## config.mk

```make
export PLATFORM = asap7
export DESIGN_NAME = div
export DESIGN_NICKNAME = d
export VERILOG_FILES = /design/src/rtl/gf_ops_pkg.sv /design/src/rtl/rcs_subtractor.sv /design/src/rtl/div.sv
export SDC_FILE = /design/constraint.sdc
export NUM_CORES = 1
export LEC_CHECK = 0
export BUFFER_PORTS_ARGS = -buffer_cell BUFx2_ASAP7_75t_R
export CAP_MARGIN = 0
export CORE_MARGIN = 1
export CORE_UTILIZATION = 40
export CORNER = BC
export CTS_CLUSTER_DIAMETER = 20
export DETAILED_ROUTE_END_ITERATION = 10
export HOLD_SLACK_MARGIN = 2.0
export PLACE_DENSITY_LB_ADDON = 0.1
export SYNTH_ARGS = -nofsm -noshare
export SYNTH_HDL_FRONTEND = slang
export SYNTH_SLANG_ARGS = --single-unit
```

## constraint.sdc

```tcl
# times in ps, capacitances in fF
create_clock -name clk -period 1120 [get_ports clk]
set_input_delay 112 -clock clk [delete_from_list [all_inputs] [get_ports clk]]
set_output_delay 112 -clock clk [all_outputs]
set_load 3 [all_outputs]
```

## src/rtl/gf_ops_pkg.sv

```systemverilog
// rtl/gf_ops_pkg.sv - shared state encodings for arithmetic operator blocks
package gf_ops;

    typedef enum logic [1:0] {
        IDLE = 2'd0,
        CALC = 2'd1,
        DONE = 2'd2
    } div_state_e;

endpackage

```

## src/rtl/rcs_subtractor.sv

```systemverilog
// rtl/rcs_subtractor.sv - ripple-borrow subtractor, diff = a - b
module rcs_subtractor #(
    parameter int WIDTH = 33
) (
    input  logic [WIDTH-1:0] a,
    input  logic [WIDTH-1:0] b,
    output logic [WIDTH-1:0] diff,
    output logic             borrow
);

    logic [WIDTH:0] br;

    assign br[0] = 1'b0;

    for (genvar i = 0; i < WIDTH; i++) begin : g_bit
        assign diff[i]  = a[i] ^ b[i] ^ br[i];
        assign br[i+1]  = (~a[i] & b[i]) | (~(a[i] ^ b[i]) & br[i]);
    end

    assign borrow = br[WIDTH];

endmodule

```

## src/rtl/div.sv

```systemverilog
// rtl/div.sv - restoring shift-subtract divider, 2W/W -> W quotient and remainder
module div
    import gf_ops::*;
#(
    parameter int DATA_WIDTH = 32
) (
    input  logic                    clk,
    input  logic                    rst_n,
    input  logic                    op_enable,
    input  logic [2*DATA_WIDTH-1:0] in_div_dividend,
    input  logic [DATA_WIDTH-1:0]   in_div_divisor,
    output logic [DATA_WIDTH-1:0]   out_div_quotient,
    output logic [DATA_WIDTH-1:0]   out_div_remainder,
    output logic                    out_div_overflow,
    output logic                    op_finish
);

    localparam int W  = DATA_WIDTH;
    localparam int CW = $clog2(DATA_WIDTH) + 1;

    div_state_e    state, state_n;
    logic [CW-1:0] cnt;
    logic [W:0]    prem;
    logic [W-1:0]  low;
    logic [W-1:0]  dvsr;
    logic [W-1:0]  quot;

    logic [W:0]    shifted, diff, prem_n;
    logic          borrow, qbit, last, ovf_start;

    // Next dividend bit enters from the MSB of the shifting low-half register
    assign shifted   = {prem[W-1:0], low[W-1]};
    assign qbit      = ~borrow;
    assign prem_n    = borrow ? shifted : diff;
    assign last      = (cnt == CW'(W - 1));
    assign ovf_start = (in_div_dividend[2*W-1:W] >= in_div_divisor);

    rcs_subtractor #(.WIDTH(W + 1)) u_sub (
        .a      (shifted),
        .b      ({1'b0, dvsr}),
        .diff   (diff),
        .borrow (borrow)
    );

    always_ff @(posedge clk or negedge rst_n) begin
        if (!rst_n) begin
            state <= IDLE;
        end else begin
            state <= state_n;
        end
    end

    always_comb begin
        state_n = state;
        if (!op_enable) begin
            state_n = IDLE;
        end else begin
            case (state)
                IDLE:    state_n = ovf_start ? DONE : CALC;
                CALC:    state_n = last ? DONE : CALC;
                DONE:    state_n = DONE;
                default: state_n = IDLE;
            endcase
        end
    end

    always_ff @(posedge clk or negedge rst_n) begin
        if (!rst_n) begin
            cnt               <= '0;
            prem              <= '0;
            low               <= '0;
            dvsr              <= '0;
            quot              <= '0;
            out_div_quotient  <= '0;
            out_div_remainder <= '0;
            out_div_overflow  <= 1'b0;
            op_finish         <= 1'b0;
        end else if (!op_enable) begin
            cnt               <= '0;
            prem              <= '0;
            low               <= '0;
            dvsr              <= '0;
            quot              <= '0;
            out_div_quotient  <= '0;
            out_div_remainder <= '0;
            out_div_overflow  <= 1'b0;
            op_finish         <= 1'b0;
        end else begin
            case (state)
                IDLE: begin
                    dvsr <= in_div_divisor;
                    low  <= in_div_dividend[W-1:0];
                    prem <= {1'b0, in_div_dividend[2*W-1:W]};
                    cnt  <= '0;
                    quot <= '0;
                    // High half >= divisor also covers divide-by-zero
                    if (ovf_start) begin
                        out_div_quotient  <= '1;
                        out_div_remainder <= '0;
                        out_div_overflow  <= 1'b1;
                        op_finish         <= 1'b1;
                    end
                end
                CALC: begin
                    prem <= prem_n;
                    low  <= {low[W-2:0], 1'b0};
                    quot <= {quot[W-2:0], qbit};
                    cnt  <= cnt + CW'(1);
                    if (last) begin
                        out_div_quotient  <= {quot[W-2:0], qbit};
                        out_div_remainder <= prem_n[W-1:0];
                        out_div_overflow  <= 1'b0;
                        op_finish         <= 1'b1;
                    end
                end
                default: ;
            endcase
        end
    end

endmodule
```

==> run_results.csv, run 1 <==
group,metric,value,unit
layout,nNetsFinal,1584,
power_and_ir_drop,pwr_density_cell,4197,mW/mm²
floorplan,die_y,22.13,µm
power_and_ir_drop,power.total,797.3,µW
detailed_routing,wire_per_inst,2.330,µm
timing,finalCriticalPeriod,1104,ps
placement,io_buffers,164,
worst_hold_path,hold_class,"flop to flop",
synthesis,async_reset_ff_frac,1.000,
detailed_routing,post_drt_via_cell_ratio,7.204,
worst_hold_path,hold_depth,1,
detailed_routing,drtAntennaViolNets,0,
clocking,clk_pin_slew_worst_paths,12,ps
detailed_routing,drc,0,
synthesis,netlist_area,162.0,µm²
power_and_ir_drop,seq_power_share,0.321,
floorplan,rows,74,
synthesis,netlist.top_cell.by_area,"DFFASRHQNx1",
worst_setup_path,cp_slowest_cell,"DFFASRHQNx1",
synthesis,synth-warning-count,1,
timing,drv_slew,0,
timing,clock_skew,5.691,ps
clocking,cts_tree,"done",
floorplan,design.core.area,401.4,µm²
power_and_ir_drop,power.share.clock,0.305,
power_and_ir_drop,intPower,503.5,µW
synthesis,yosys-top-cells-area,"DFFASRHQNx1 47%, INVx1 6.4%, OA211x2 5.3%, AO21x1 4.6%, FAx1 3.9%",
placement,place_hpwl,2452,µm
worst_setup_path,worst-r2r-setup-slack,16,ps
floorplan,io_pins,165,
detailed_routing,routed-wl-m4,353,µm
synthesis,synth.avg_cell_area,0.1440,µm²
worst_setup_path,setup.worst_path.class,"flop to flop",
clocking,root_buffer,"BUFx4",
worst_setup_path,worst_setup_path_end_kind,"flop",
timing,fin_crit_sh,0.9854,
worst_setup_path,cp.arrival,1168,ps
floorplan,start_util,0.4037,
grt,grt_max_degree,131,
synthesis,synth_cells,1125,
synthesis,netlist.area_leader.share,0.4703,
timing,max_slew_margin,0.2703,
detailed_routing,firstDrtPassIters,4,
power_and_ir_drop,peakVddDrop,0.9326,mV
power_and_ir_drop,comb_power_share,0.374,
clocking,cts_sinks,201,
layout,drive_above_1_share,0.2826,
placement,dp_slack,21.76,ps
clocking,hold_buffers,0,
power_and_ir_drop,leakage,82.81,nW
grt,grt_util_all_layers,0.09258,
floorplan,die-area,489.5,µm²
power_and_ir_drop,swShare,0.3683,
worst_setup_path,cp_common_cell,"FAx1",
synthesis,synth_common_cells,"236 x INVx1, 201 x DFFASRHQNx1, 86 x AO21x1",
clocking,cts_max_level,1,
timing,fmax,906.1,MHz
layout,synthToLayoutAreaGrowth,17.26,%
grt,grt_pass1_vias,10719,
synthesis,yosysUniqueCellTypes,35,
timing,tightest_slew,233.5,ps
grt,grt_pass1_wl,5827,µm
grt,overflow,0,
timing,finalHoldViolations,0,
job,drv_cap,0,
placement,place_congestion,0.5309,
status,status,"completed",
timing,rsz0062_at_grt,"true",
clocking,cts_buffer_depth,3,
clocking,clk_latency,75,ps
synthesis,synth_ff_type,"DFFASRHQNx1",
worst_setup_path,crit_required,1184,ps
synthesis,ys_ff_latch,201,
worst_setup_path,worstRegToRegCells,69,
detailed_routing,dr_wl_m3,1837,µm
worst_setup_path,start_kind,"flop",
timing,fin_ws,16.34,ps
synthesis,yosysMostFrequentCell,"INVx1",
detailed_routing,finalWirelength,3774,µm
detailed_routing,drt_iter0_drc,381,
layout,antennaDiodeCount,0,
worst_setup_path,cp_slowest_stage_delay,42,ps
timing,setup_viol,0,
layout,fillerInstances,2165,
detailed_routing,vias,11670,
floorplan,die_width,22.13,µm
timing,timing.hold.ws,38.26,ps
detailed_routing,drt-m2-wl,1464,µm
worst_setup_path,cp_max_fo,15,
clocking,numCtsBuffers,25,
power_and_ir_drop,p_switching,293.7,µW
synthesis,seq_area_frac_synth,0.4703,
stage by stage:
| step | area (µm²) | TNS, ps | std cells | utilization |
|---|---|---|---|---|
| final | 190.0 | 0 | 1620 | 0.4733 |
| after global routing | 190.0 | -2394 | 1620 | 0.4733 |
| after CTS | 189.0 | 0 | 1615 | 0.4710 |
| after detailed placement | 182.5 | 0 | 1570 | 0.4546 |
| after global placement | 182.5 | 0 | 1570 | 0.4546 |
| after floorplan | 170.8 | 0 | 1325 | - |
layout make-up:
class / instances / area, µm² / share of cell area
clock inverters: 1 / 0.1166 / 0.0006140
clock buffers: 44 / 6.459 / 0.03400
multi-input cells: 607 / 69.68 / 0.3668
repair buffers: 181 / 14.03 / 0.07383
well taps: 148 / 4.316 / 0.02272
flip-flops and latches: 201 / 76.20 / 0.4011
inverters: 237 / 10.40 / 0.05472
tie cells: 201 / 8.792 / 0.04628
layout by cell type, fill, tap and decap left out, drive strengths merged:
cell	instances
OA222	2
INV	238
AOI21	3
AOI211	1
XOR2	1
OAI22	33
AO33	14
AO22	36
OA21	42
AOI22	5
XNOR2	16
OAI21	24
OA211	74
AO21	86
OR3	3
AND4	36
AND2	30
NAND3	1
DFFASRHQN	201
BUF	225
AO221	35
NAND2	57
OR2	1
AO32	2
AND3	8
OR4	1
TIEHI	201
FA	31
OA22	1
MAJ	4
NOR2	60
final timing paths:
check / from / to
worst max-delay path: dvsr[0]$_DFFE_PN0P_ / out_div_remainder[26]$_DFFE_PN0P_
worst min-delay path: out_div_remainder[31]$_DFFE_PN0P_ / out_div_remainder[31]$_DFFE_PN0P_
worst max register to register: dvsr[0]$_DFFE_PN0P_ / out_div_remainder[26]$_DFFE_PN0P_
worst min register to register: out_div_remainder[31]$_DFFE_PN0P_ / out_div_remainder[31]$_DFFE_PN0P_
max in group asynchronous: rst_n / dvsr[22]$_DFFE_PN0P_
min in group asynchronous: rst_n / out_div_quotient[6]$_DFFE_PN0P_
per-layer routing:
| layer | GRT usage | part of all wire | vias to the layer above |
|---|---|---|---|
| M1 | - | - | 4186 |
| M2 | 0.2228 | 0.39 | 6725 |
| M3 | 0.1860 | 0.49 | 639 |
| M5 | 0.02122 | 0.031 | 0 |
| M7 | 0 | 0 | - |
| M4 | 0.02418 | 0.094 | 120 |
| M6 | 0 | 0 | 0 |
state kept, by name (all words and copies together) (netlist names):
name               count
cnt                    6
state                  2
out_div_remainder     32
quot                  31
dvsr                  32
out_div_quotient      32
op_finish              1
out_div_overflow       1
low                   32
prem                  32
repair_timing:
action                                  CTS  global route
resized for setup                         0             9
endpoints found under the setup margin    0            65
setup buffers                             0             3
worst max-delay path: cells and delay by family, from the launching register on:
kind / cells / cell delay, ps
AOI/OAI and AO/OA: 3 / 48
adders and majority gates: 31 / 541
buffers and inverters: 31 / 395
DFF: 1 / 42
and+or+nand+nor: 4 / 56
power by group through the flow:
stage / sequential (mW) / combinational [mW] / clock [mW]
4_1_cts: 0.256 / 0.290 / 0.246
5_1_grt: 0.257 / 0.314 / 0.255
3_5_place_dp: 0.260 / 0.289 / 0
2_1_floorplan: 0.257 / 0.241 / 0
3_3_place_gp: 0.260 / 0.289 / 0
6_report: 0.256 / 0.298 / 0.243
kinds of logic (layout without fill, tap and decap cells):
logic type               after synthesis  after routing  share of synthesized area
buffers and inverters                316            463                     0.1005
other                                  1            201                  0.0002700
AO/OA/AOI/OAI                        358            358                     0.2586
adder cells (fa/ha/maj)               35             35                    0.04230
AND/OR/NAND/NOR                      197            197                     0.1110
XOR/XNOR                              17             17                    0.01701
flip-flops                           201            201                     0.4703
Power figures use the tool's default switching activity.
==> run 2: changes to the inputs <==
--- a/config.mk
+++ b/config.mk
@@ -5,15 +5,17 @@
 export SDC_FILE = /design/constraint.sdc
 export NUM_CORES = 1
 export LEC_CHECK = 0
+export ABC_AREA = 1
 export BUFFER_PORTS_ARGS = -buffer_cell BUFx2_ASAP7_75t_R
 export CAP_MARGIN = 0
 export CORE_MARGIN = 1
-export CORE_UTILIZATION = 40
+export CORE_UTILIZATION = 35
 export CORNER = BC
 export CTS_CLUSTER_DIAMETER = 20
 export DETAILED_ROUTE_END_ITERATION = 10
 export HOLD_SLACK_MARGIN = 2.0
 export PLACE_DENSITY_LB_ADDON = 0.1
+export SKIP_LAST_GASP = 1
 export SYNTH_ARGS = -nofsm -noshare
 export SYNTH_HDL_FRONTEND = slang
 export SYNTH_SLANG_ARGS = --single-unit
==> run_results.csv, run 2 <==
group,metric,value,unit
worst_setup_path,crit_required,1170,ps
worst_setup_path,worstRegToRegCells,67,
floorplan,die_y,24.72,µm
synthesis,synth_common_cells,"290 x INVx1, 201 x DFFASRHQNx1, 170 x NAND2x2",
floorplan,io_pins,165,
worst_setup_path,cp.arrival,1135,ps
timing,timing.hold.ws,38.59,ps
timing,fmax,922.0,MHz
detailed_routing,firstDrtPassIters,4,
timing,tightest_slew,287.8,ps
synthesis,netlist_area,180.7,µm²
grt,grt_max_degree,105,
timing,clock_skew,6.916,ps
synthesis,netlist.area_leader.share,0.4216,
power_and_ir_drop,comb_power_share,0.419,
synthesis,synth-warning-count,1,
clocking,hold_buffers,0,
clocking,root_buffer,"BUFx8",
synthesis,yosys-top-cells-area,"DFFASRHQNx1 42%, NAND2x2 14%, INVx1 7.0%, AO21x1 5.0%, AO22x1 4.6%",
power_and_ir_drop,intPower,513.0,µW
detailed_routing,drc,0,
grt,grt_pass1_wl,6193,µm
detailed_routing,routed-wl-m4,244,µm
detailed_routing,wire_per_inst,2.253,µm
job,drv_cap,0,
worst_setup_path,start_kind,"flop",
synthesis,seq_area_frac_synth,0.4216,
power_and_ir_drop,leakage,103.7,nW
worst_setup_path,worst_setup_path_end_kind,"flop",
detailed_routing,finalWirelength,3983,µm
layout,antennaDiodeCount,0,
timing,max_slew_margin,0.1008,
placement,io_buffers,164,
synthesis,synth.avg_cell_area,0.1423,µm²
detailed_routing,drtAntennaViolNets,0,
layout,synthToLayoutAreaGrowth,14.21,%
synthesis,yosysMostFrequentCell,"INVx1",
synthesis,yosysUniqueCellTypes,35,
floorplan,start_util,0.3556,
grt,grt_util_all_layers,0.07879,
floorplan,rows,83,
timing,finalCriticalPeriod,1085,ps
detailed_routing,vias,11834,
detailed_routing,drt_iter0_drc,194,
synthesis,netlist.top_cell.by_area,"DFFASRHQNx1",
worst_setup_path,setup.worst_path.class,"flop to flop",
synthesis,synth_ff_type,"DFFASRHQNx1",
floorplan,design.core.area,508.3,µm²
synthesis,synth_cells,1270,
timing,drv_slew,0,
floorplan,die_width,24.72,µm
power_and_ir_drop,swShare,0.4038,
clocking,numCtsBuffers,14,
clocking,cts_buffer_depth,3,
power_and_ir_drop,peakVddDrop,1.480,mV
grt,grt_pass1_vias,11247,
layout,final_common_cell,"INVx1",
timing,finalHoldViolations,0,
worst_hold_path,hold_depth,1,
detailed_routing,drt-m2-wl,1662,µm
worst_setup_path,cp_max_fo,31,
worst_setup_path,cp_slowest_stage_delay,49,ps
clocking,cts_tree,"done",
synthesis,ys_ff_latch,201,
power_and_ir_drop,power.share.clock,0.269,
timing,setup_viol,0,
timing,fin_crit_sh,0.9684,
worst_setup_path,cp_slowest_cell,"DFFASRHQNx1",
worst_setup_path,cp_common_cell,"FAx1",
placement,place_hpwl,2676,µm
worst_hold_path,hold_class,"flop to flop",
power_and_ir_drop,pwr_density_cell,4169,mW/mm²
synthesis,async_reset_ff_frac,1.000,
grt,overflow,0,
clocking,cts_sinks,201,
power_and_ir_drop,seq_power_share,0.312,
detailed_routing,dr_wl_m3,1929,µm
worst_setup_path,worst-r2r-setup-slack,35,ps
clocking,cts_max_level,1,
status,status,"completed",
layout,nNetsFinal,1724,
clocking,clk_latency,65,ps
power_and_ir_drop,p_switching,347.5,µW
layout,layout_common_cells,"287 x INVx1, 201 x DFFASRHQNx1, 201 x TIEHIx1, 171 x NAND2x2, 164 x BUFx2",
floorplan,die-area,611.3,µm²
placement,place_congestion,0.5506,
detailed_routing,post_drt_via_cell_ratio,6.693,
clocking,clk_pin_slew_worst_paths,16,ps
timing,finalSetupTns,0,ps
timing,rsz0062_at_grt,"true",
layout,drive_above_1_share,0.3308,
==> run 2: cell count changes after synthesis, moves of 30 or more <==
cell,change
AND3x1,+30
AO32x1,+32
OAI22x1,-33
AO221x1,-35
AND4x1,-36
NAND2x2,+170
OA211x2,-68
OA22x2,+30
INVx1,+54
==> run 2: cell families after synthesis <==
| family | count (synthesis) | synth area share |
|---|---|---|
| buffers and inverters | 376 | 0.1177 |
| AOI/OAI and AO/OA | 341 | 0.2099 |
| and+or+nand+nor | 311 | 0.2084 |
| other | 1 | 0.0002420 |
| adders and majority gates | 36 | 0.03864 |
| DFF | 201 | 0.4216 |
| xor gates and xnor gates | 4 | 0.003549 |
==> run 2: what timing repair did <==
item	CTS	global route
setup buffers	0	5
setup endpoints to repair	0	65
resized for setup	0	17
==> run 2: area by class of cell <==
class / instances / area, µm²
inverters: 301 / 13.37
well taps: 166 / 4.841
flip-flops and latches: 201 / 76.20
clock buffers: 18 / 4.855
fillers: 2615 / 301.8
multi-input cells: 692 / 83.43
tie cells: 201 / 8.792
clock inverters: 6 / 0.7144
repair buffers: 183 / 14.23
==> run 2: per-stage QoR <==
stage / total power, mW / cell area [µm²] / instances / utilization / setup slack [ps]
2_1_floorplan: 0.5784 / 189.5 / 1470 / - / 74.42
3_3_place_gp: 0.6315 / 199.6 / 1736 / 0.3927 / 26.92
3_5_place_dp: 0.6305 / 199.9 / 1738 / 0.3933 / 27.65
4_1_cts: 0.8638 / 205.5 / 1762 / 0.4042 / 19.34
5_1_grt: 0.8974 / 206.4 / 1768 / 0.4061 / -24.57
6_report: 0.8606 / 206.4 / 1768 / 0.4061 / 35.35
==> run 2: power by group through the flow <==
| stage | registers, mW | logic (mW) | clock network (mW) |
|---|---|---|---|
| after floorplan | 0.271 | 0.307 | 0 |
| after detailed placement | 0.273 | 0.357 | 0 |
| final | 0.268 | 0.361 | 0.231 |
| after global placement | 0.273 | 0.358 | 0 |
| after CTS | 0.269 | 0.358 | 0.237 |
| after global routing | 0.270 | 0.382 | 0.245 |
==> run 2: layer usage <==
metal	vias to the layer above	part of all wire	track usage
M1	4399	-	-
M7	-	0	0
M3	478	0.48	0.1614
M2	6837	0.42	0.1873
M4	120	0.061	0.01741
M6	0	0	0
M5	0	0.037	0.01848
==> run 2: final timing paths <==
kind / from / end
max: dvsr[0]$_DFFE_PN0P_ / out_div_remainder[0]$_DFFE_PN0P_
min: out_div_overflow$_DFFE_PN0P_ / out_div_overflow$_DFFE_PN0P_
max reg2reg: dvsr[0]$_DFFE_PN0P_ / out_div_remainder[0]$_DFFE_PN0P_
min reg2reg: out_div_overflow$_DFFE_PN0P_ / out_div_overflow$_DFFE_PN0P_
max in group asynchronous: rst_n / out_div_quotient[14]$_DFFE_PN0P_
min in group asynchronous: rst_n / dvsr[9]$_DFFE_PN0P_
==> run 2: critical path, delay by kind of cell (launching register included) <==
kind	cells	cell delay [ps]
adder cells (fa/ha/maj)	31	526
buffers and inverters	30	372
AND/OR/NAND/NOR	5	75
flip-flops	1	49
AO/OA/AOI/OAI	1	21
==> run 3: changes to the inputs <==
--- a/config.mk
+++ b/config.mk
@@ -5,16 +5,16 @@
 export SDC_FILE = /design/constraint.sdc
 export NUM_CORES = 1
 export LEC_CHECK = 0
-export ABC_AREA = 1
 export BUFFER_PORTS_ARGS = -buffer_cell BUFx2_ASAP7_75t_R
 export CAP_MARGIN = 0
 export CORE_MARGIN = 1
-export CORE_UTILIZATION = 35
+export CORE_UTILIZATION = 45
 export CORNER = BC
 export CTS_CLUSTER_DIAMETER = 20
 export DETAILED_ROUTE_END_ITERATION = 10
 export HOLD_SLACK_MARGIN = 2.0
 export PLACE_DENSITY_LB_ADDON = 0.1
+export SETUP_SLACK_MARGIN = 50.0
 export SKIP_LAST_GASP = 1
 export SYNTH_ARGS = -nofsm -noshare
 export SYNTH_HDL_FRONTEND = slang
==> run_results.csv, run 3 (synthesis gave the netlist of run 1 again) <==
group,metric,value,unit
detailed_routing,drt_iter0_drc,392,
timing,fmax,910.6,MHz
timing,drv_slew,0,
worst_setup_path,setup.worst_path.class,"flop to flop",
worst_setup_path,start_kind,"flop",
floorplan,die_width,20.97,µm
power_and_ir_drop,pwr_density_cell,4272,mW/mm²
clocking,hold_buffers,0,
clocking,cts_max_level,1,
layout,nNetsFinal,1577,
clocking,clk_latency,73,ps
timing,finalCriticalPeriod,1098,ps
timing,fin_ws,21.79,ps
power_and_ir_drop,seq_power_share,0.318,
timing,timing.hold.ws,38.31,ps
floorplan,start_util,0.4601,
worst_setup_path,worst_setup_path_end_kind,"flop",
layout,layout_common_cells,"235 x INVx1, 201 x DFFASRHQNx1, 201 x TIEHIx1, 169 x BUFx2, 86 x AO21x1",
power_and_ir_drop,leakage,82.53,nW
grt,grt_pass1_vias,10461,
worst_hold_path,hold_depth,1,
detailed_routing,drc,0,
power_and_ir_drop,intPower,518.7,µW
placement,place_congestion,0.5445,
layout,final_util,0.5385,
detailed_routing,post_drt_via_cell_ratio,7.122,
grt,grt_util_all_layers,0.09762,
timing,finalHoldViolations,0,
worst_setup_path,cp_common_cell,"FAx1",
grt,grt_pass1_wl,5567,µm
floorplan,design.core.area,352.1,µm²
timing,finalSetupTns,0,ps
power_and_ir_drop,comb_power_share,0.356,
detailed_routing,wire_per_inst,2.228,µm
power_and_ir_drop,swShare,0.3595,
detailed_routing,finalWirelength,3573,µm
status,status,"completed",
detailed_routing,drtAntennaViolNets,0,
timing,rsz0062_at_grt,"true",
layout,drive_above_1_share,0.2790,
worst_setup_path,cp_max_fo,26,
placement,dp_cells,1556,
floorplan,die-area,439.9,µm²
job,drv_cap,0,
timing,fin_crit_sh,0.9805,
worst_setup_path,crit_required,1180,ps
worst_setup_path,cp_slowest_cell,"DFFASRHQNx1",
clocking,cts_buffer_depth,3,
grt,overflow,0,
layout,synthToLayoutAreaGrowth,17.04,%
floorplan,io_pins,165,
floorplan,rows,69,
timing,clock_skew,5.447,ps
clocking,root_buffer,"BUFx4",
power_and_ir_drop,p_switching,291.2,µW
detailed_routing,vias,11424,
power_and_ir_drop,power.share.clock,0.325,
timing,max_slew_margin,0.1637,
clocking,cts_sinks,201,
grt,grt_max_degree,127,
timing,tightest_slew,267.6,ps
worst_setup_path,cp_slowest_stage_delay,43,ps
clocking,numCtsBuffers,25,
worst_setup_path,worstRegToRegCells,69,
layout,final_cells,1604,
floorplan,die_y,20.97,µm
detailed_routing,firstDrtPassIters,4,
placement,io_buffers,164,
worst_setup_path,cp.arrival,1158,ps
layout,antennaDiodeCount,0,
power_and_ir_drop,peakVddDrop,1.299,mV
clocking,cts_tree,"done",
worst_hold_path,hold_class,"flop to flop",
clocking,clk_pin_slew_worst_paths,12,ps
layout,final_common_cell,"INVx1",
timing,setup_viol,0,
placement,dp_slack,21.55,ps
placement,place_hpwl,2352,µm
-- run 3: stage by stage --
stage	area, µm²	power [mW]
global placement	181.8	0.5458
global route	189.6	0.8390
floorplan	170.8	0.4982
detailed placement	181.8	0.5475
finish	189.6	0.8100
CTS	189.2	0.8122
-- run 3: cell type report --
| type | instances | area (µm²) |
|---|---|---|
| Multi-Input combinational cell | 607 | 69.62 |
| Fill cell | 1885 | 162.5 |
| Tap cell | 138 | 4.024 |
| Tie cell | 201 | 8.792 |
| Clock inverter | 2 | 0.1604 |
| Sequential cell | 201 | 76.20 |
| Inverter | 237 | 10.40 |
| Clock buffer | 44 | 7.100 |
| Timing Repair Buffer | 174 | 13.33 |
-- run 3: worst max-delay path, delay by kind of cell (launching register included) --
family / cells / cell delay, ps
simple gates: 4 / 55
flops: 1 / 43
fa+ha+maj: 31 / 537
buf+inv: 31 / 390
compound gates: 3 / 49
-- run 3: routing by layer --
metal | vias to the layer above | global-route usage | share of wire | routed length, µm
M1 | 4172 | - | - | -
M2 | 6446 | 0.2384 | 0.38 | 1364
M3 | 690 | 0.1962 | 0.49 | 1740
M4 | 116 | 0.02404 | 0.099 | 355
M5 | 0 | 0.01983 | 0.031 | 112
M6 | 0 | 0 | 0 | 0
M7 | - | 0 | 0 | 0
-- run 3: timing repair --
action                     4_1_cts  5_1_grt
gates resized for setup          1        2
setup buffers                    1        0
setup endpoints to repair       64       66
hold endpoints to repair         0        0
pin swaps                        1        0
-- run 3: path summary, 6_finish.rpt --
path / slack, ps / from / to
max: 22 / dvsr[0]$_DFFE_PN0P_ / out_div_remainder[11]$_DFFE_PN0P_
min: 38 / out_div_remainder[20]$_DFFE_PN0P_ / out_div_remainder[20]$_DFFE_PN0P_
max reg2reg: 22 / dvsr[0]$_DFFE_PN0P_ / out_div_remainder[11]$_DFFE_PN0P_
min reg2reg: 38 / out_div_remainder[20]$_DFFE_PN0P_ / out_div_remainder[20]$_DFFE_PN0P_
max in group asynchronous: 938 / rst_n / out_div_quotient[21]$_DFFE_PN0P_
min in group asynchronous: 46 / rst_n / dvsr[10]$_DFFE_PN0P_
-- run 3: power by group through the flow --
stage | clock network (mW) | registers, mW | logic (mW)
finish | 0.264 | 0.258 | 0.289
global placement | 0 | 0.262 | 0.284
detailed placement | 0 | 0.262 | 0.285
floorplan | 0 | 0.257 | 0.241
global route | 0.276 | 0.260 | 0.303
CTS | 0.267 | 0.258 | 0.287
